<file path="config.mk">
export PLATFORM = ihp-sg13g2
export DESIGN_NAME = button_event_decoder
export DESIGN_NICKNAME = d
export VERILOG_FILES = /design/src/rtl/button_event_decoder.sv
export SDC_FILE = /design/constraint.sdc
export NUM_CORES = 1
export LEC_CHECK = 0
export BUFFER_PORTS_ARGS = -buffer_cell sg13g2_buf_1
export CAP_MARGIN = 20
export CORE_AREA = 24 24 166 169
export CTS_BUF_LIST = sg13g2_buf_8
export DETAILED_ROUTE_END_ITERATION = 16
export DIE_AREA = 0 0 190 193
export GPL_TIMING_DRIVEN = 1
export SETUP_SLACK_MARGIN = 0.05
export SLEW_MARGIN = 10
export SYNTH_ARGS = -nofsm -noshare
export SYNTH_HDL_FRONTEND = slang
export SYNTH_SLANG_ARGS = --single-unit
</file>
<file path="constraint.sdc">
create_clock -name clk -period 4.4 [get_ports clk]
set_input_delay 0.22 -clock clk [delete_from_list [all_inputs] [get_ports clk]]
set_output_delay 0.22 -clock clk [all_outputs]
set_load 0.005 [all_outputs]
</file>
<file path="src/rtl/button_event_decoder.sv">
// button_event_decoder
//
// Turns the three raw, bouncing, active-low push buttons of the clock into
// clean control events for the time-keeping block:
//   - two-flop synchronizer and counter-based debounce per button
//   - one press FSM each for increase/decrease (IDLE, HOLD, REPEAT, BLOCKED)
//   - a 2-bit mode register stepped by the mode button
//
// Optional feature macro: BTN_AUTOREPEAT_EN
//   defined   : holding increase/decrease auto-repeats (delay, then fixed rate)
//   undefined : exactly one strobe per debounced press, no repeat counter
//
// Ports:
//   clk         in   divided system clock (1 MHz nominal)
//   reset       in   asynchronous, active-high reset
//   increase_n  in   raw increase button, active-low, asynchronous
//   decrease_n  in   raw decrease button, active-low, asynchronous
//   sw_n        in   raw mode button, active-low, asynchronous
//   increment   out  one-cycle strobe: add one to the selected field
//   decrement   out  one-cycle strobe: subtract one from the selected field
//   mode        out  00 run, 01 set hour, 10 set minute, 11 set second
//   mode_pulse  out  one-cycle strobe coinciding with a mode change
module button_event_decoder #(
  parameter int DEBOUNCE_CYC     = 20000,
  parameter int REPEAT_DELAY_CYC = 500000,
  parameter int REPEAT_RATE_CYC  = 250000,
  parameter int CNT_W            = 20
) (
  input  logic       clk,
  input  logic       reset,
  input  logic       increase_n,
  input  logic       decrease_n,
  input  logic       sw_n,
  output logic       increment,
  output logic       decrement,
  output logic [1:0] mode,
  output logic       mode_pulse
);

  localparam logic [CNT_W-1:0] CNT_ONE = CNT_W'(1);
  localparam logic [CNT_W-1:0] DB_LAST = CNT_W'(DEBOUNCE_CYC - 1);
`ifdef BTN_AUTOREPEAT_EN
  localparam logic [CNT_W-1:0] DELAY_LAST = CNT_W'(REPEAT_DELAY_CYC - 1);
  localparam logic [CNT_W-1:0] RATE_LAST  = CNT_W'(REPEAT_RATE_CYC - 1);
`endif

  typedef enum logic [1:0] {
    IDLE    = 2'd0,
    HOLD    = 2'd1,
    REPEAT  = 2'd2,
    BLOCKED = 2'd3
  } press_state_t;

  // Bit order everywhere: 0 = increase, 1 = decrease, 2 = mode.
  logic [2:0] raw_n;
  logic [2:0] press_edge;
  logic [1:0] db_level;
  logic [1:0] pressed;
  logic [1:0] is_blocked;
  logic [1:0] strobe;

  assign raw_n = {sw_n, decrease_n, increase_n};

  // ---------------------------------------------------------------------------
  // Synchronizer + debounce, one per button
  // ---------------------------------------------------------------------------
  genvar gi;
  generate
    for (gi = 0; gi < 3; gi++) begin : g_btn
      logic             sync1_reg;
      logic             sync2_reg;
      logic             db_reg;
      logic             db_prev_reg;
      logic [CNT_W-1:0] db_cnt_reg;

      always_ff @(posedge clk or posedge reset) begin
        if (reset) begin
          sync1_reg   <= 1'b1;
          sync2_reg   <= 1'b1;
          db_reg      <= 1'b1;
          db_prev_reg <= 1'b1;
          db_cnt_reg  <= '0;
        end else begin
          sync1_reg   <= raw_n[gi];
          sync2_reg   <= sync1_reg;
          db_prev_reg <= db_reg;
          // Any return to the accepted level restarts the stability count,
          // so a glitch must persist DEBOUNCE_CYC cycles to be accepted.
          if (sync2_reg == db_reg) begin
            db_cnt_reg <= '0;
          end else if (db_cnt_reg == DB_LAST) begin
            db_reg     <= sync2_reg;
            db_cnt_reg <= '0;
          end else begin
            db_cnt_reg <= db_cnt_reg + CNT_ONE;
          end
        end
      end

      assign press_edge[gi] = db_prev_reg & ~db_reg;

      if (gi < 2) begin : g_lvl
        assign db_level[gi] = db_reg;
      end
    end
  endgenerate

  assign pressed = ~db_level;

  // ---------------------------------------------------------------------------
  // Press FSMs for increase (0) and decrease (1)
  // ---------------------------------------------------------------------------
  generate
    for (gi = 0; gi < 2; gi++) begin : g_press
      press_state_t state_reg, state_next;
      logic         strobe_reg, strobe_next;
      logic         block_me;
`ifdef BTN_AUTOREPEAT_EN
      logic [CNT_W-1:0] rpt_cnt_reg, rpt_cnt_next;
`endif

      // Both held together blocks both FSMs. A button whose partner is
      // already parked in BLOCKED is not blocked again, so a fresh press of
      // the released partner is honoured while the other waits for release.
      assign block_me = pressed[0] & pressed[1] & ~is_blocked[1-gi];

      always_comb begin
        state_next  = state_reg;
        strobe_next = 1'b0;
`ifdef BTN_AUTOREPEAT_EN
        rpt_cnt_next = rpt_cnt_reg;
`endif
        case (state_reg)
          IDLE: begin
            if (block_me) begin
              state_next = BLOCKED;
            end else if (press_edge[gi]) begin
              state_next  = HOLD;
              strobe_next = 1'b1;
`ifdef BTN_AUTOREPEAT_EN
              rpt_cnt_next = '0;
`endif
            end
          end
          HOLD: begin
            if (block_me) begin
              state_next = BLOCKED;
            end else if (!pressed[gi]) begin
              state_next = IDLE;
`ifdef BTN_AUTOREPEAT_EN
            end else if (rpt_cnt_reg == DELAY_LAST) begin
              state_next   = REPEAT;
              strobe_next  = 1'b1;
              rpt_cnt_next = '0;
            end else begin
              rpt_cnt_next = rpt_cnt_reg + CNT_ONE;
`endif
            end
          end
`ifdef BTN_AUTOREPEAT_EN
          REPEAT: begin
            // Release wins over a coinciding repeat tick.
            if (block_me) begin
              state_next = BLOCKED;
            end else if (!pressed[gi]) begin
              state_next = IDLE;
            end else if (rpt_cnt_reg == RATE_LAST) begin
              strobe_next  = 1'b1;
              rpt_cnt_next = '0;
            end else begin
              rpt_cnt_next = rpt_cnt_reg + CNT_ONE;
            end
          end
`endif
          BLOCKED: begin
            if (!pressed[gi]) begin
              state_next = IDLE;
            end
          end
          default: begin
            state_next = IDLE;
          end
        endcase
      end

      always_ff @(posedge clk or posedge reset) begin
        if (reset) begin
          state_reg  <= IDLE;
          strobe_reg <= 1'b0;
`ifdef BTN_AUTOREPEAT_EN
          rpt_cnt_reg <= '0;
`endif
        end else begin
          state_reg  <= state_next;
          strobe_reg <= strobe_next;
`ifdef BTN_AUTOREPEAT_EN
          rpt_cnt_reg <= rpt_cnt_next;
`endif
        end
      end

      assign is_blocked[gi] = (state_reg == BLOCKED);
      assign strobe[gi]     = strobe_reg;
    end
  endgenerate

  assign increment = strobe[0];
  assign decrement = strobe[1];

  // ---------------------------------------------------------------------------
  // Mode register: steps on each debounced mode-button press
  // ---------------------------------------------------------------------------
  logic [1:0] mode_reg;
  logic       mode_pulse_reg;

  always_ff @(posedge clk or posedge reset) begin
    if (reset) begin
      mode_reg       <= 2'b00;
      mode_pulse_reg <= 1'b0;
    end else begin
      mode_pulse_reg <= press_edge[2];
      if (press_edge[2]) begin
        mode_reg <= mode_reg + 2'd1;
      end
    end
  end

  assign mode       = mode_reg;
  assign mode_pulse = mode_pulse_reg;

endmodule

</file>
# Word-level counts from Yosys, hierarchy flattened
# Cells that the tools add are included.
# Widths: inputs -> output; s select.
# classes
add_sub_neg	4
mul	0
n_div	0
n_lt_le_gt_ge	0
eq_ne	12
shifts	0
mux	22
bitwise_logic	15
reduce_logical	5
# ops
op	count
$mux 20	6
$add 20x1->20 const B	3
$eq 20x15->1 const B	3
$mux 2	8
$pmux 2 s3	2
$not 1->1	8
$and 1x1->1	6
$mux 1	6
$ne 3x3->1 const B	2
$reduce_and 2->1	3
$eq 2x1->1 const B	2
$eq 2x2->1 const B	2
$logic_not 2->1	2
$eq 1x1->1	3
$add 2x1->2 const B	1
$not 2->2	1
# word_totals
reg_bits	81
latchBits	0
ramBits	0
rom_bits	0
inputBits	5
out_inout_bits	5
elab_cells	79
mem_count	0

# Longest topological paths before layout
# Gate-level depths: netlist (run 1).
# depth
word_depth	5
mapped_depth	6
ltp_nobuf	4

# Worst setup path before layout (run 1)
# OpenSTA, ideal clock, no wires.
# synth_path
path_type	flip-flop to flip-flop
startpoint	register g_btn[0].db_cnt_reg[1]
endpoint	register g_btn[0].db_cnt_reg[16]
setup_time_ns	0.128
arrival_ns	0.993
required_time_ns	4.272
setup_slack_ns	3.279
path_stages_with_launch	7
n_path_buf	2
synth_period_minus_slack_ns	1.121
cell_sequence	dfrbpq_1 and4_1 buf_8 nand4_1 buf_4 or3_1 a21oi_1
# synth_via
elab_chain_cells	3
word_cells_on_any_way	4
classes_between	1 x add/sub; 1 x eq/ne; 2 x mux
# synth_rtl
item	line_no	source
start, declared	74	logic [CNT_W-1:0] db_cnt_reg;
start signal, assigned	95	db_cnt_reg <= db_cnt_reg + CNT_ONE;
$add 20x1->20 / $eq 20x15->1 (equally long branches)	95, 91	
$mux 20 *	91	end else if (db_cnt_reg == DB_LAST) begin
$mux 20 *	89	if (sync2_reg == db_reg) begin
# Mark *: on every way between the ends. The rest lies on a longest branch, timed or not.
# A chain may end at the register's enable or synchronous reset.

# Final worst setup path (run 1)
# layout_path
startpoint	register g_btn[1].db_cnt_reg[5]
endpoint	register g_btn[1].db_cnt_reg[15]
# layout_via
elab_chain_cells	3
word_cells_on_any_way	4
classes_between	1 x add/sub; 1 x eq/ne; 2 x mux
# layout_rtl
item	line_no
start, declared	74
start signal, assigned	95
$add 20x1->20 / $eq 20x15->1 (equally long branches)	95, 91
$mux 20 *	91
$mux 20 *	89
# Marked as above.

==> results of run 1 <==
-- layout make-up --
| cell class | count | area [µm²] | share of cell area |
|---|---|---|---|
| clock buffer | 17 | 401 | 0.0535 |
| clock inverter | 15 | 81.6 | 0.0109 |
| inverter | 16 | 87.1 | 0.0116 |
| multi-input combinational | 259 | 2710 | 0.361 |
| sequential | 81 | 3970 | 0.530 |
| timing repair buffer | 34 | 247 | 0.0329 |
-- worst max-delay path, stage by stage (launching register included) --
cell and delay (ps):
sg13g2_dfrbpq_1 230, sg13g2_and4_2 210, sg13g2_nand4_1 360, sg13g2_buf_1 230, sg13g2_or3_2 200, sg13g2_a21oi_1 80
-- layer usage --
metal / global-route usage / vias to the layer above / share of wire
Metal1: - / 1450 / -
Metal2: 0.0982 / 1186 / 0.57
Metal3: 0.0589 / 44 / 0.42
Metal4: 0 / 0 / 0.011
Metal5: 0 / - / 0
-- kinds of logic (layout without fill, tap and decap cells) --
| family | after synthesis | count (layout) | share of synthesized area |
|---|---|---|---|
| xor gates and xnor gates | 40 | 40 | 0.0838 |
| DFF | 81 | 81 | 0.573 |
| AOI/OAI and AO/OA | 51 | 51 | 0.0683 |
| and+or+nand+nor | 164 | 164 | 0.228 |
| muxes | 4 | 4 | 0.0105 |
| buffers and inverters | 28 | 82 | 0.0369 |
-- layout by cell type, fill, tap and decap left out, drive strengths merged, types with 2 or more instances in the layout --
| cell type | Yosys | layout |
|---|---|---|
| dfrbpq | 81 | 81 |
| buf | 12 | 51 |
| nor2 | 45 | 45 |
| inv | 16 | 31 |
| o21ai | 26 | 26 |
| xor2 | 26 | 26 |
| nand3 | 22 | 22 |
| a21oi | 21 | 21 |
| nand4 | 20 | 20 |
| nand2 | 20 | 20 |
| or3 | 20 | 20 |
| xnor2 | 14 | 14 |
| nor4 | 9 | 9 |
| and4 | 9 | 9 |
| and2 | 8 | 8 |
| nor2b | 5 | 5 |
| mux2 | 4 | 4 |
| and3 | 2 | 2 |
| nand3b | 2 | 2 |
| a21o | 2 | 2 |
| a22oi | 2 | 2 |
-- power breakdown --
part	internal, W	total (W)	switching (W)
logic	0.00000728	0.0000252	0.0000178
registers	0.00100	0.00101	0.00000524
clock network	0.000291	0.000491	0.000199
-- synthesized netlist by cell type, drive strengths merged --
master and number:
inv 16, nor3 1, nor4 9, a21oi 21, and2 8, buf 12, nor2 45, dfrbpq 81
xnor2 14, and4 9, and3 2, nand3b 2, nand4 20, or3 20, a21o 2, xor2 26
or2 1, o21ai 26, nand3 22, nand2 20, nor2b 5, a22oi 2, mux2 4
-- worst max path at each step --
stage                            from                 endpoint  slack, ps  cells after the start
2_1_floorplan                   reset                decrement       2570                      1
3_3_place_gp   g_btn[1].db_cnt_reg[5]  g_btn[1].db_cnt_reg[15]       3060                      5
3_5_place_dp   g_btn[1].db_cnt_reg[7]  g_btn[1].db_cnt_reg[15]       2990                      5
4_1_cts        g_btn[1].db_cnt_reg[7]  g_btn[1].db_cnt_reg[15]       2980                      5
5_1_grt        g_btn[1].db_cnt_reg[7]  g_btn[1].db_cnt_reg[13]       2860                      5
6_report       g_btn[1].db_cnt_reg[5]  g_btn[1].db_cnt_reg[15]       2970                      5
-- per-stage QoR --
stage / utilization / total power (W)
5_1_grt: 0.378 / 0.00157
2_1_floorplan: - / 0.00104
4_1_cts: 0.378 / 0.00154
6_report: 0.378 / 0.00153
3_5_place_dp: 0.354 / 0.00104
3_3_place_gp: 0.354 / 0.00104
==> flow_metrics.py, run 1 <==
metrics = {
    "cts": {
        "clk_latency_ps": 230,
        "cts_resized": 0,
        "number_of_buffers_added_by_the_clock_tree_synthesis_step": 17,
        "clock_pin_slew_of_the_registers_on_the_worst_case_setup_and_hold_paths_ps": 30,
        "cts_setup_buffers": 0,
        "cts_root_buf": "sg13g2_buf_8",
        "cts_htree_levels": 4,
        "cts_buffer_depth": 2,
        "cts_hold_buf": 0,
        "clock_sinks": 81,
        "clock_tree_from_tritoncts": "done",
    },
    "yosys": {
        "netlist_area_um2": 6930,
        "sequential_share_of_the_synthesized_area": 0.573,
        "synth.area.top_cells": "sg13g2_dfrbpq_1 (57%), sg13g2_xor2_1 (5.4%), sg13g2_nor2_1 (4.7%), sg13g2_o21ai_1 (3.4%), sg13g2_nand4_1 (3.1%)",
        "post_synth_num_cell_types": 28,
        "synth_warnings": 1,
        "synth.largest_area_cell": "sg13g2_dfrbpq_1",
        "synth_instances": 368,
        "synth.ff_latch_count": 81,
        "mapped_nets": 373,
        "post_synth.cell_area_avg_um2": 18.8,
        "netlist.area_leader.share": 0.573,
    },
    "grt": {
        "first_global_vias": 2742,
        "grt_first_pass_wirelength_mm": 16.4,
        "global_route.overflow_total": 0,
        "antenna_found_initial": 0,
        "global_route_usage_over_all_layers": 0.0381,
        "grt_max_degree": 17,
    },
    "outcome": {
        "status": "finished, violations left",
        "failed_checks": "max-fanout violations",
    },
    "setup_path": {
        "rr_startpoint": "g_btn[1].db_cnt_reg[5]",
        "cp.required_ps": 4490,
        "critical_path.endpoint_type": "flip-flop",
        "critPathLaunchType": "flip-flop",
        "critical_path.reg2reg.endpoint": "g_btn[1].db_cnt_reg[15]",
        "r2r_cells": 5,
        "crit_arrival_ps": 1530,
        "setup.reg_to_reg.worst_slack_ps": 2970,
        "critical_path_fanouts_max": 8,
        "crit_type": "reg -> reg",
    },
    "timing": {
        "max_slew.worst_pin.slew_ps": 394,
        "fin_crit_ps": 1430,
        "timing.final.setup_violations": 0,
        "post-route-period-util": 0.325,
        "post-route-worst-setup-slack_ps": 2970,
        "achievable-frequency_ghz": 0.698,
        "setup-tns-final_ps": 0,
        "final_count_of_hold_timing_violations": 0,
        "setup_repair_after_global_routing_missed_its_margin": "false",
        "slew_limit_headroom": 0.843,
        "skew_ps": 9.30,
        "timing_max_transition_violations_final": 0,
        "drv_fanout": 1,
        "fin_worst_hold_slack_ps": 95.1,
    },
    "placement": {
        "detailedPlacementHpwl_mm": 6.74,
        "dpl-instance-area_um2": 7010,
        "worst_slack_at_placement_ps": 2990,
        "port_buffers": 9,
        "placed_instances": 390,
        "gpl.final_weighted_congestion": 0.462,
    },
    "cells_and_area": {
        "layout.nets": 414,
        "finish.cell_count_without_fillers": 422,
        "antenna_cells_inserted": 0,
        "final_cell_area_um2": 7490,
        "fill_cells": 1242,
        "largest_register_ffs": 60,
        "final_layout_size_suffix_gt1_frac": 0.0687,
        "area_growth_syn_to_layout_pct": 8.09,
    },
    "floorplanning": {
        "design.core.area_um2": 19800,
        "std_cell_rows": 37,
        "pin_count": 10,
        "die_h_um": 193,
        "die_x_um": 190,
        "fp.dieArea_um2": 36700,
        "start_util": 0.350,
        "tapcell.inserted": 0,
    },
    "routing": {
        "routed-wl-metal3_mm": 4.00,
        "route.detailed.drc": 0,
        "totalWireLength_mm": 9.50,
        "dr.pass1.iters": 4,
        "drt_first_iter_violations": 88,
        "route.vias.total": 2680,
        "avgViaCountPerCell": 6.35,
        "route.metal4.wl_um": 100,
        "wl_metal2_mm": 5.39,
        "drt-wirelength-per-cell_um": 22.5,
        "antenna_violating_nets_remaining": 0,
    },
    "min_path": {
        "hold-path-cell-count": 2,
        "min_delay_worst_endpoint": "g_btn[2].sync1_reg",
        "worst_hold_path_type": "in -> reg",
        "worst_min_path_start": "sw_n",
    },
    "run": {
        "timing.max_cap.violations": 0,
    },
    "power": {
        "p_leak_nw": 798,
        "irDropWorstVdd_v": 0.000872,
        "power-per-cell-area_nw_per_um2": 204,
    },
}
No activity file was read; power rests on OpenSTA's default activity.
==> run 2: changes to the inputs <==
==> constraint.sdc (replaced) <==
create_clock -name clk -period 1.2 [get_ports clk]
set_input_delay 0.06 -clock clk [delete_from_list [all_inputs] [get_ports clk]]
set_output_delay 0.06 -clock clk [all_outputs]
set_load 0.005 [all_outputs]
==> flow_metrics.py, run 2 (synthesis results as in run 1) <==
metrics = {
    "grt": {
        "grt_max_degree": 17,
        "global_route_usage_over_all_layers": 0.0379,
        "global_route.overflow_total": 0,
        "grt_first_pass_wirelength_mm": 16.6,
        "first_global_vias": 2867,
        "antenna_found_initial": 0,
    },
    "cts": {
        "number_of_buffers_added_by_the_clock_tree_synthesis_step": 17,
        "clk_latency_ps": 230,
        "cts_root_buf": "sg13g2_buf_8",
        "clock_pin_slew_of_the_registers_on_the_worst_case_setup_and_hold_paths_ps": 30,
        "cts_htree_levels": 4,
        "clock_tree_from_tritoncts": "done",
        "cts_buffer_depth": 2,
        "clock_sinks": 81,
    },
    "routing": {
        "avgViaCountPerCell": 6.10,
        "route.detailed.drc": 0,
        "drt-wirelength-per-cell_um": 21.4,
        "route.vias.total": 2811,
        "antenna_violating_nets_remaining": 0,
        "totalWireLength_mm": 9.85,
        "dr.pass1.iters": 4,
        "drt_first_iter_violations": 150,
    },
    "placement": {
        "port_buffers": 9,
        "detailedPlacementHpwl_mm": 7.00,
        "gpl.final_weighted_congestion": 0.471,
    },
    "floorplanning": {
        "design.core.area_um2": 19800,
        "die_x_um": 190,
        "pin_count": 10,
        "die_h_um": 193,
        "fp.dieArea_um2": 36700,
        "tapcell.inserted": 0,
        "std_cell_rows": 37,
        "start_util": 0.350,
    },
    "timing": {
        "achievable-frequency_ghz": 0.915,
        "max_slew.worst_pin.slew_ps": 229,
        "drv_fanout": 1,
        "setup_repair_after_global_routing_missed_its_margin": "false",
        "post-route-period-util": 0.911,
        "final_count_of_hold_timing_violations": 0,
        "setup-tns-final_ps": 0,
        "timing_max_transition_violations_final": 0,
        "fin_crit_ps": 1090,
        "slew_limit_headroom": 0.909,
        "skew_ps": 16.6,
        "timing.final.setup_violations": 0,
    },
    "power": {
        "power-per-cell-area_nw_per_um2": 713,
        "p_leak_nw": 779,
        "irDropWorstVdd_v": 0.00822,
        "report.power.total_w": 0.00560,
    },
    "setup_path": {
        "worstSetupPathDepth": 4,
        "critical_path_fanouts_max": 8,
        "r2r_cells": 4,
        "crit_path_top_cell_by_count": "sg13g2_or3_1",
        "critical-path-top-delay-family": "simple AND/OR/NAND/NOR gates",
        "critPathLaunchType": "flip-flop",
        "crit_arrival_ps": 1190,
        "critical_path.endpoint_type": "flip-flop",
        "timing.critical_path.cells": "nand4_1, or3_1, or3_1, a21oi_1",
        "worst_path_slowest_cell": "sg13g2_or3_1",
        "crit_path_max_incr_delay_ps": 290,
        "cp.required_ps": 1300,
        "critical_path_buf_inv_count": 0,
        "crit_type": "reg -> reg",
    },
    "min_path": {
        "worst_hold_path_type": "in -> async",
    },
    "cells_and_area": {
        "layout.nets": 453,
        "layout_common_cells": "sg13g2_dfrbpq_1 (74), sg13g2_buf_1 (55), sg13g2_nor2_1 (45)",
        "antenna_cells_inserted": 0,
        "final_layout_size_suffix_gt1_frac": 0.117,
        "fill_cells": 1221,
        "largest_register_ffs": 60,
        "area_growth_syn_to_layout_pct": 13.3,
        "layout_commonest_cell": "sg13g2_dfrbpq_1",
    },
    "run": {
        "timing.max_cap.violations": 0,
    },
    "outcome": {
        "status": "finished, violations left",
        "failed_checks": "max-fanout violations",
    },
}
## run 2: cell types whose count changed in the layout (fill, tap and decap cells not counted), sizes merged
cell	change
buf	+36
dlygate4sd3	+3
## run 2: stage by stage
stage	cell area (µm²)	utilization	worst slack (ps)	hold WS, ps	instances
2_1_floorplan	6930	-	78.6	111	368
6_report	7850	0.397	107	108	461
5_1_grt	7850	0.397	48.9	93.2	461
3_3_place_gp	7190	0.363	64.1	174	413
3_5_place_dp	7190	0.363	0.173	173	413
4_1_cts	7730	0.390	55.8	105	448
## run 2: metal layers
metal   track usage  share of wire  vias up  wire length, µm
Metal4            0         0.0047        0               46
Metal2       0.0984           0.58     1262             5720
Metal3       0.0580           0.41       21             4080
Metal1            -              -     1528                -
Metal5            0              0        -                0
## run 2: power breakdown
part	internal, W	total, W	switching, W
combinational	0.0000431	0.000123	0.0000794
sequential	0.00368	0.00370	0.0000112
clock	0.00107	0.00178	0.000714
total	0.00479	0.00560	0.000804
## run 2: cell type report
| cell class | count | area, µm² | share of cell area |
|---|---|---|---|
| Clock buffer | 17 | 401 | 0.0511 |
| Sequential cell | 81 | 3980 | 0.507 |
| Inverter | 16 | 88.9 | 0.0113 |
| Multi-Input combinational cell | 259 | 2710 | 0.345 |
| Clock inverter | 15 | 81.6 | 0.0104 |
| Timing Repair Buffer | 73 | 590 | 0.0751 |
## run 2: worst paths after layout
| check | from | end | slack, ps |
|---|---|---|---|
| max | g_btn[2].db_cnt_reg[5] | g_btn[2].db_cnt_reg[19] | 110 |
| min | reset | g_btn[1].sync2_reg | 110 |
| max reg2reg | g_btn[2].db_cnt_reg[5] | g_btn[2].db_cnt_reg[19] | 110 |
| min reg2reg | g_btn[1].sync1_reg | g_btn[1].sync2_reg | 190 |
| max in group asynchronous | reset | g_btn[2].db_cnt_reg[1] | 680 |
| min in group clk | g_btn[1].sync1_reg | g_btn[1].sync2_reg | 190 |
## run 2: repair_timing
action / in CTS / in global routing
setup buffers: 0 / 13
setup endpoints to repair: 6 / 26
endpoints found under the hold margin: 3 / 0
hold buffers: 3 / 0
pin swaps: 1 / 10
gates resized for setup: 2 / 11
==> run 3: changes to the inputs <==
--- a/config.mk
+++ b/config.mk
@@ -8,11 +8,12 @@
 export BUFFER_PORTS_ARGS = -buffer_cell sg13g2_buf_1
 export CAP_MARGIN = 20
 export CORE_AREA = 24 24 166 169
-export CTS_BUF_LIST = sg13g2_buf_8
+export CTS_BUF_LIST = sg13g2_buf_16
 export DETAILED_ROUTE_END_ITERATION = 16
 export DIE_AREA = 0 0 190 193
 export GPL_TIMING_DRIVEN = 1
 export SETUP_SLACK_MARGIN = 0.05
+export SKIP_LAST_GASP = 1
 export SLEW_MARGIN = 10
 export SYNTH_ARGS = -nofsm -noshare
 export SYNTH_HDL_FRONTEND = slang
==> flow_metrics.py, run 3 (synthesis results as in run 1) <==
metrics = {
    "setup_path": {
        "crit_type": "reg -> reg",
        "cp-startpoint": "g_btn[1].db_cnt_reg[5]",
        "critical_path.endpoint_type": "flip-flop",
        "worst_path_slowest_cell": "sg13g2_dfrbpq_2",
        "crit_arrival_ps": 1170,
        "cp-endpoint": "g_btn[1].db_cnt_reg[17]",
        "worstSetupPathDepth": 5,
        "crit_path_max_incr_delay_ps": 200,
        "critPathLaunchType": "flip-flop",
        "setup.reg_to_reg.worst_slack_ps": 110,
        "critical_path.reg2reg.endpoint": "g_btn[1].db_cnt_reg[17]",
        "rr_startpoint": "g_btn[1].db_cnt_reg[5]",
        "timing.critical_path.cells": "and4_2, nand4_1, buf_2, or3_2, a21oi_1",
        "critical_path_buf_inv_count": 1,
        "critical-path-top-delay-family": "simple AND/OR/NAND/NOR gates",
        "r2r_cells": 5,
        "cp.required_ps": 1280,
        "critical_path_fanouts_max": 8,
    },
    "grt": {
        "grt_use_metal2": 0.0994,
        "global_route.overflow_total": 0,
        "grt_max_degree": 17,
        "use_metal4": 0,
        "grt_util_metal3": 0.0593,
        "first_global_vias": 2875,
        "gr-max-usage-layer": "Metal2",
        "grt_first_pass_wirelength_mm": 16.7,
        "antenna_found_initial": 0,
        "global_route_usage_over_all_layers": 0.0385,
    },
    "routing": {
        "antenna_violating_nets_remaining": 0,
        "route.vias.total": 2813,
        "drt-wirelength-per-cell_um": 21.8,
        "avgViaCountPerCell": 6.17,
        "route.detailed.drc": 0,
        "totalWireLength_mm": 9.95,
        "drt_first_iter_violations": 142,
        "dr.pass1.iters": 4,
    },
    "placement": {
        "placed_instances": 413,
        "gpl.final_weighted_congestion": 0.471,
        "port_buffers": 9,
        "detailedPlacementHpwl_mm": 7.00,
        "dpl-instance-area_um2": 7190,
    },
    "cells_and_area": {
        "area_of_the_multi_input_gates_um2": 2710,
        "finish.cell_count_without_fillers": 456,
        "final_layout_size_suffix_gt1_frac": 0.114,
        "layout_common_cells": "sg13g2_dfrbpq_1 (75), sg13g2_buf_1 (51), sg13g2_nor2_1 (45)",
        "layout_commonest_cell": "sg13g2_dfrbpq_1",
        "layout.nets": 448,
        "antenna_cells_inserted": 0,
        "seq_cell_area_um2": 3980,
        "final_cell_area_um2": 8180,
        "area_growth_syn_to_layout_pct": 18.1,
        "largest_register_ffs": 60,
        "fill_cells": 1184,
    },
    "floorplanning": {
        "start_util": 0.350,
        "std_cell_rows": 37,
        "tapcell.inserted": 0,
        "design.core.area_um2": 19800,
        "die_h_um": 193,
        "fp.dieArea_um2": 36700,
        "die_x_um": 190,
        "pin_count": 10,
    },
    "run": {
        "timing.max_cap.violations": 0,
    },
    "timing": {
        "fin_crit_ps": 1090,
        "drv_fanout": 1,
        "achievable-frequency_ghz": 0.919,
        "timing_max_transition_violations_final": 0,
        "timing.final.setup_violations": 0,
        "skew_ps": 13.1,
        "max_slew.worst_pin.slew_ps": 221,
        "post-route-period-util": 0.907,
        "setup-tns-final_ps": 0,
        "slew_limit_headroom": 0.912,
        "final_count_of_hold_timing_violations": 0,
        "setup_repair_after_global_routing_missed_its_margin": "true",
    },
    "outcome": {
        "failed_checks": "max-fanout violations",
        "status": "finished, violations left",
    },
    "cts": {
        "cts_buffer_depth": 2,
        "clock_tree_from_tritoncts": "done",
        "cts_root_buf": "sg13g2_buf_16",
        "number_of_buffers_added_by_the_clock_tree_synthesis_step": 17,
        "clock_pin_slew_of_the_registers_on_the_worst_case_setup_and_hold_paths_ps": 20,
        "cts_htree_levels": 4,
        "clock_sinks": 81,
        "clk_latency_ps": 220,
    },
    "power": {
        "irDropWorstVdd_v": 0.0131,
        "p_leak_nw": 772,
        "power-per-cell-area_nw_per_um2": 829,
    },
    "min_path": {
        "worst_hold_path_type": "in -> async",
    },
}
-- run 3: changes by cell type in the layout (fill, tap and decap cells not counted) --
cell | before | now
sg13g2_dfrbpq_1 | 74 | 75
sg13g2_buf_2 | 14 | 13
sg13g2_dfrbpq_2 | 7 | 6
sg13g2_buf_16 | 0 | 17
sg13g2_buf_1 | 55 | 51
sg13g2_buf_8 | 17 | 0
-- run 3: worst min path at each step --
| stage | endpoint | slack (ps) | cells after the start |
|---|---|---|---|
| detailed placement | g_btn[2].sync1_reg | 170 | 2 |
| CTS | g_btn[1].sync2_reg | 120 | 2 |
| finish | g_btn[2].db_cnt_reg[8] | 120 | 2 |
| global route | g_btn[2].db_cnt_reg[8] | 100 | 2 |
| floorplan | g_btn[0].sync1_reg | 110 | 1 |
| global placement | g_btn[2].sync1_reg | 170 | 2 |
-- run 3: layout make-up --
class / instances / area share
inverter: 16 / 0.0109
clock buffer: 17 / 0.0942
multi-input combinational: 259 / 0.331
timing repair buffer: 68 / 0.0674
sequential: 81 / 0.486
clock inverter: 15 / 0.00998
-- run 3: repair_timing --
item / in CTS / in global routing
setup buffers: 0 / 8
endpoints found under the hold margin: 3 / 0
gates resized for setup: 2 / 9
hold buffers: 3 / 0
setup endpoints to repair: 6 / 23
pin swaps: 1 / 8
-- run 3: report_power, final --
group          switching, W  internal (W)
combinational     0.0000790     0.0000428
clock              0.000883       0.00208
sequential        0.0000114       0.00369
total              0.000973       0.00581
-- run 3: per-stage QoR --
step / worst slack (ps) / utilization / hold slack [ps] / power, W
floorplan: 78.6 / - / 111 / 0.00379
global placement: 64.1 / 0.363 / 174 / 0.00384
detailed placement: 0.173 / 0.363 / 173 / 0.00384
CTS: 54.4 / 0.409 / 115 / 0.00683
global route: 41.3 / 0.413 / 105 / 0.00695
finish: 112 / 0.413 / 120 / 0.00678
-- run 3: per-layer routing --
metal / share of wire / routed length [µm] / up-vias
Metal1: - / - / 1513
Metal2: 0.57 / 5640 / 1262
Metal3: 0.42 / 4200 / 35
Metal4: 0.010 / 103 / 3
Metal5: 0.0011 / 11 / -
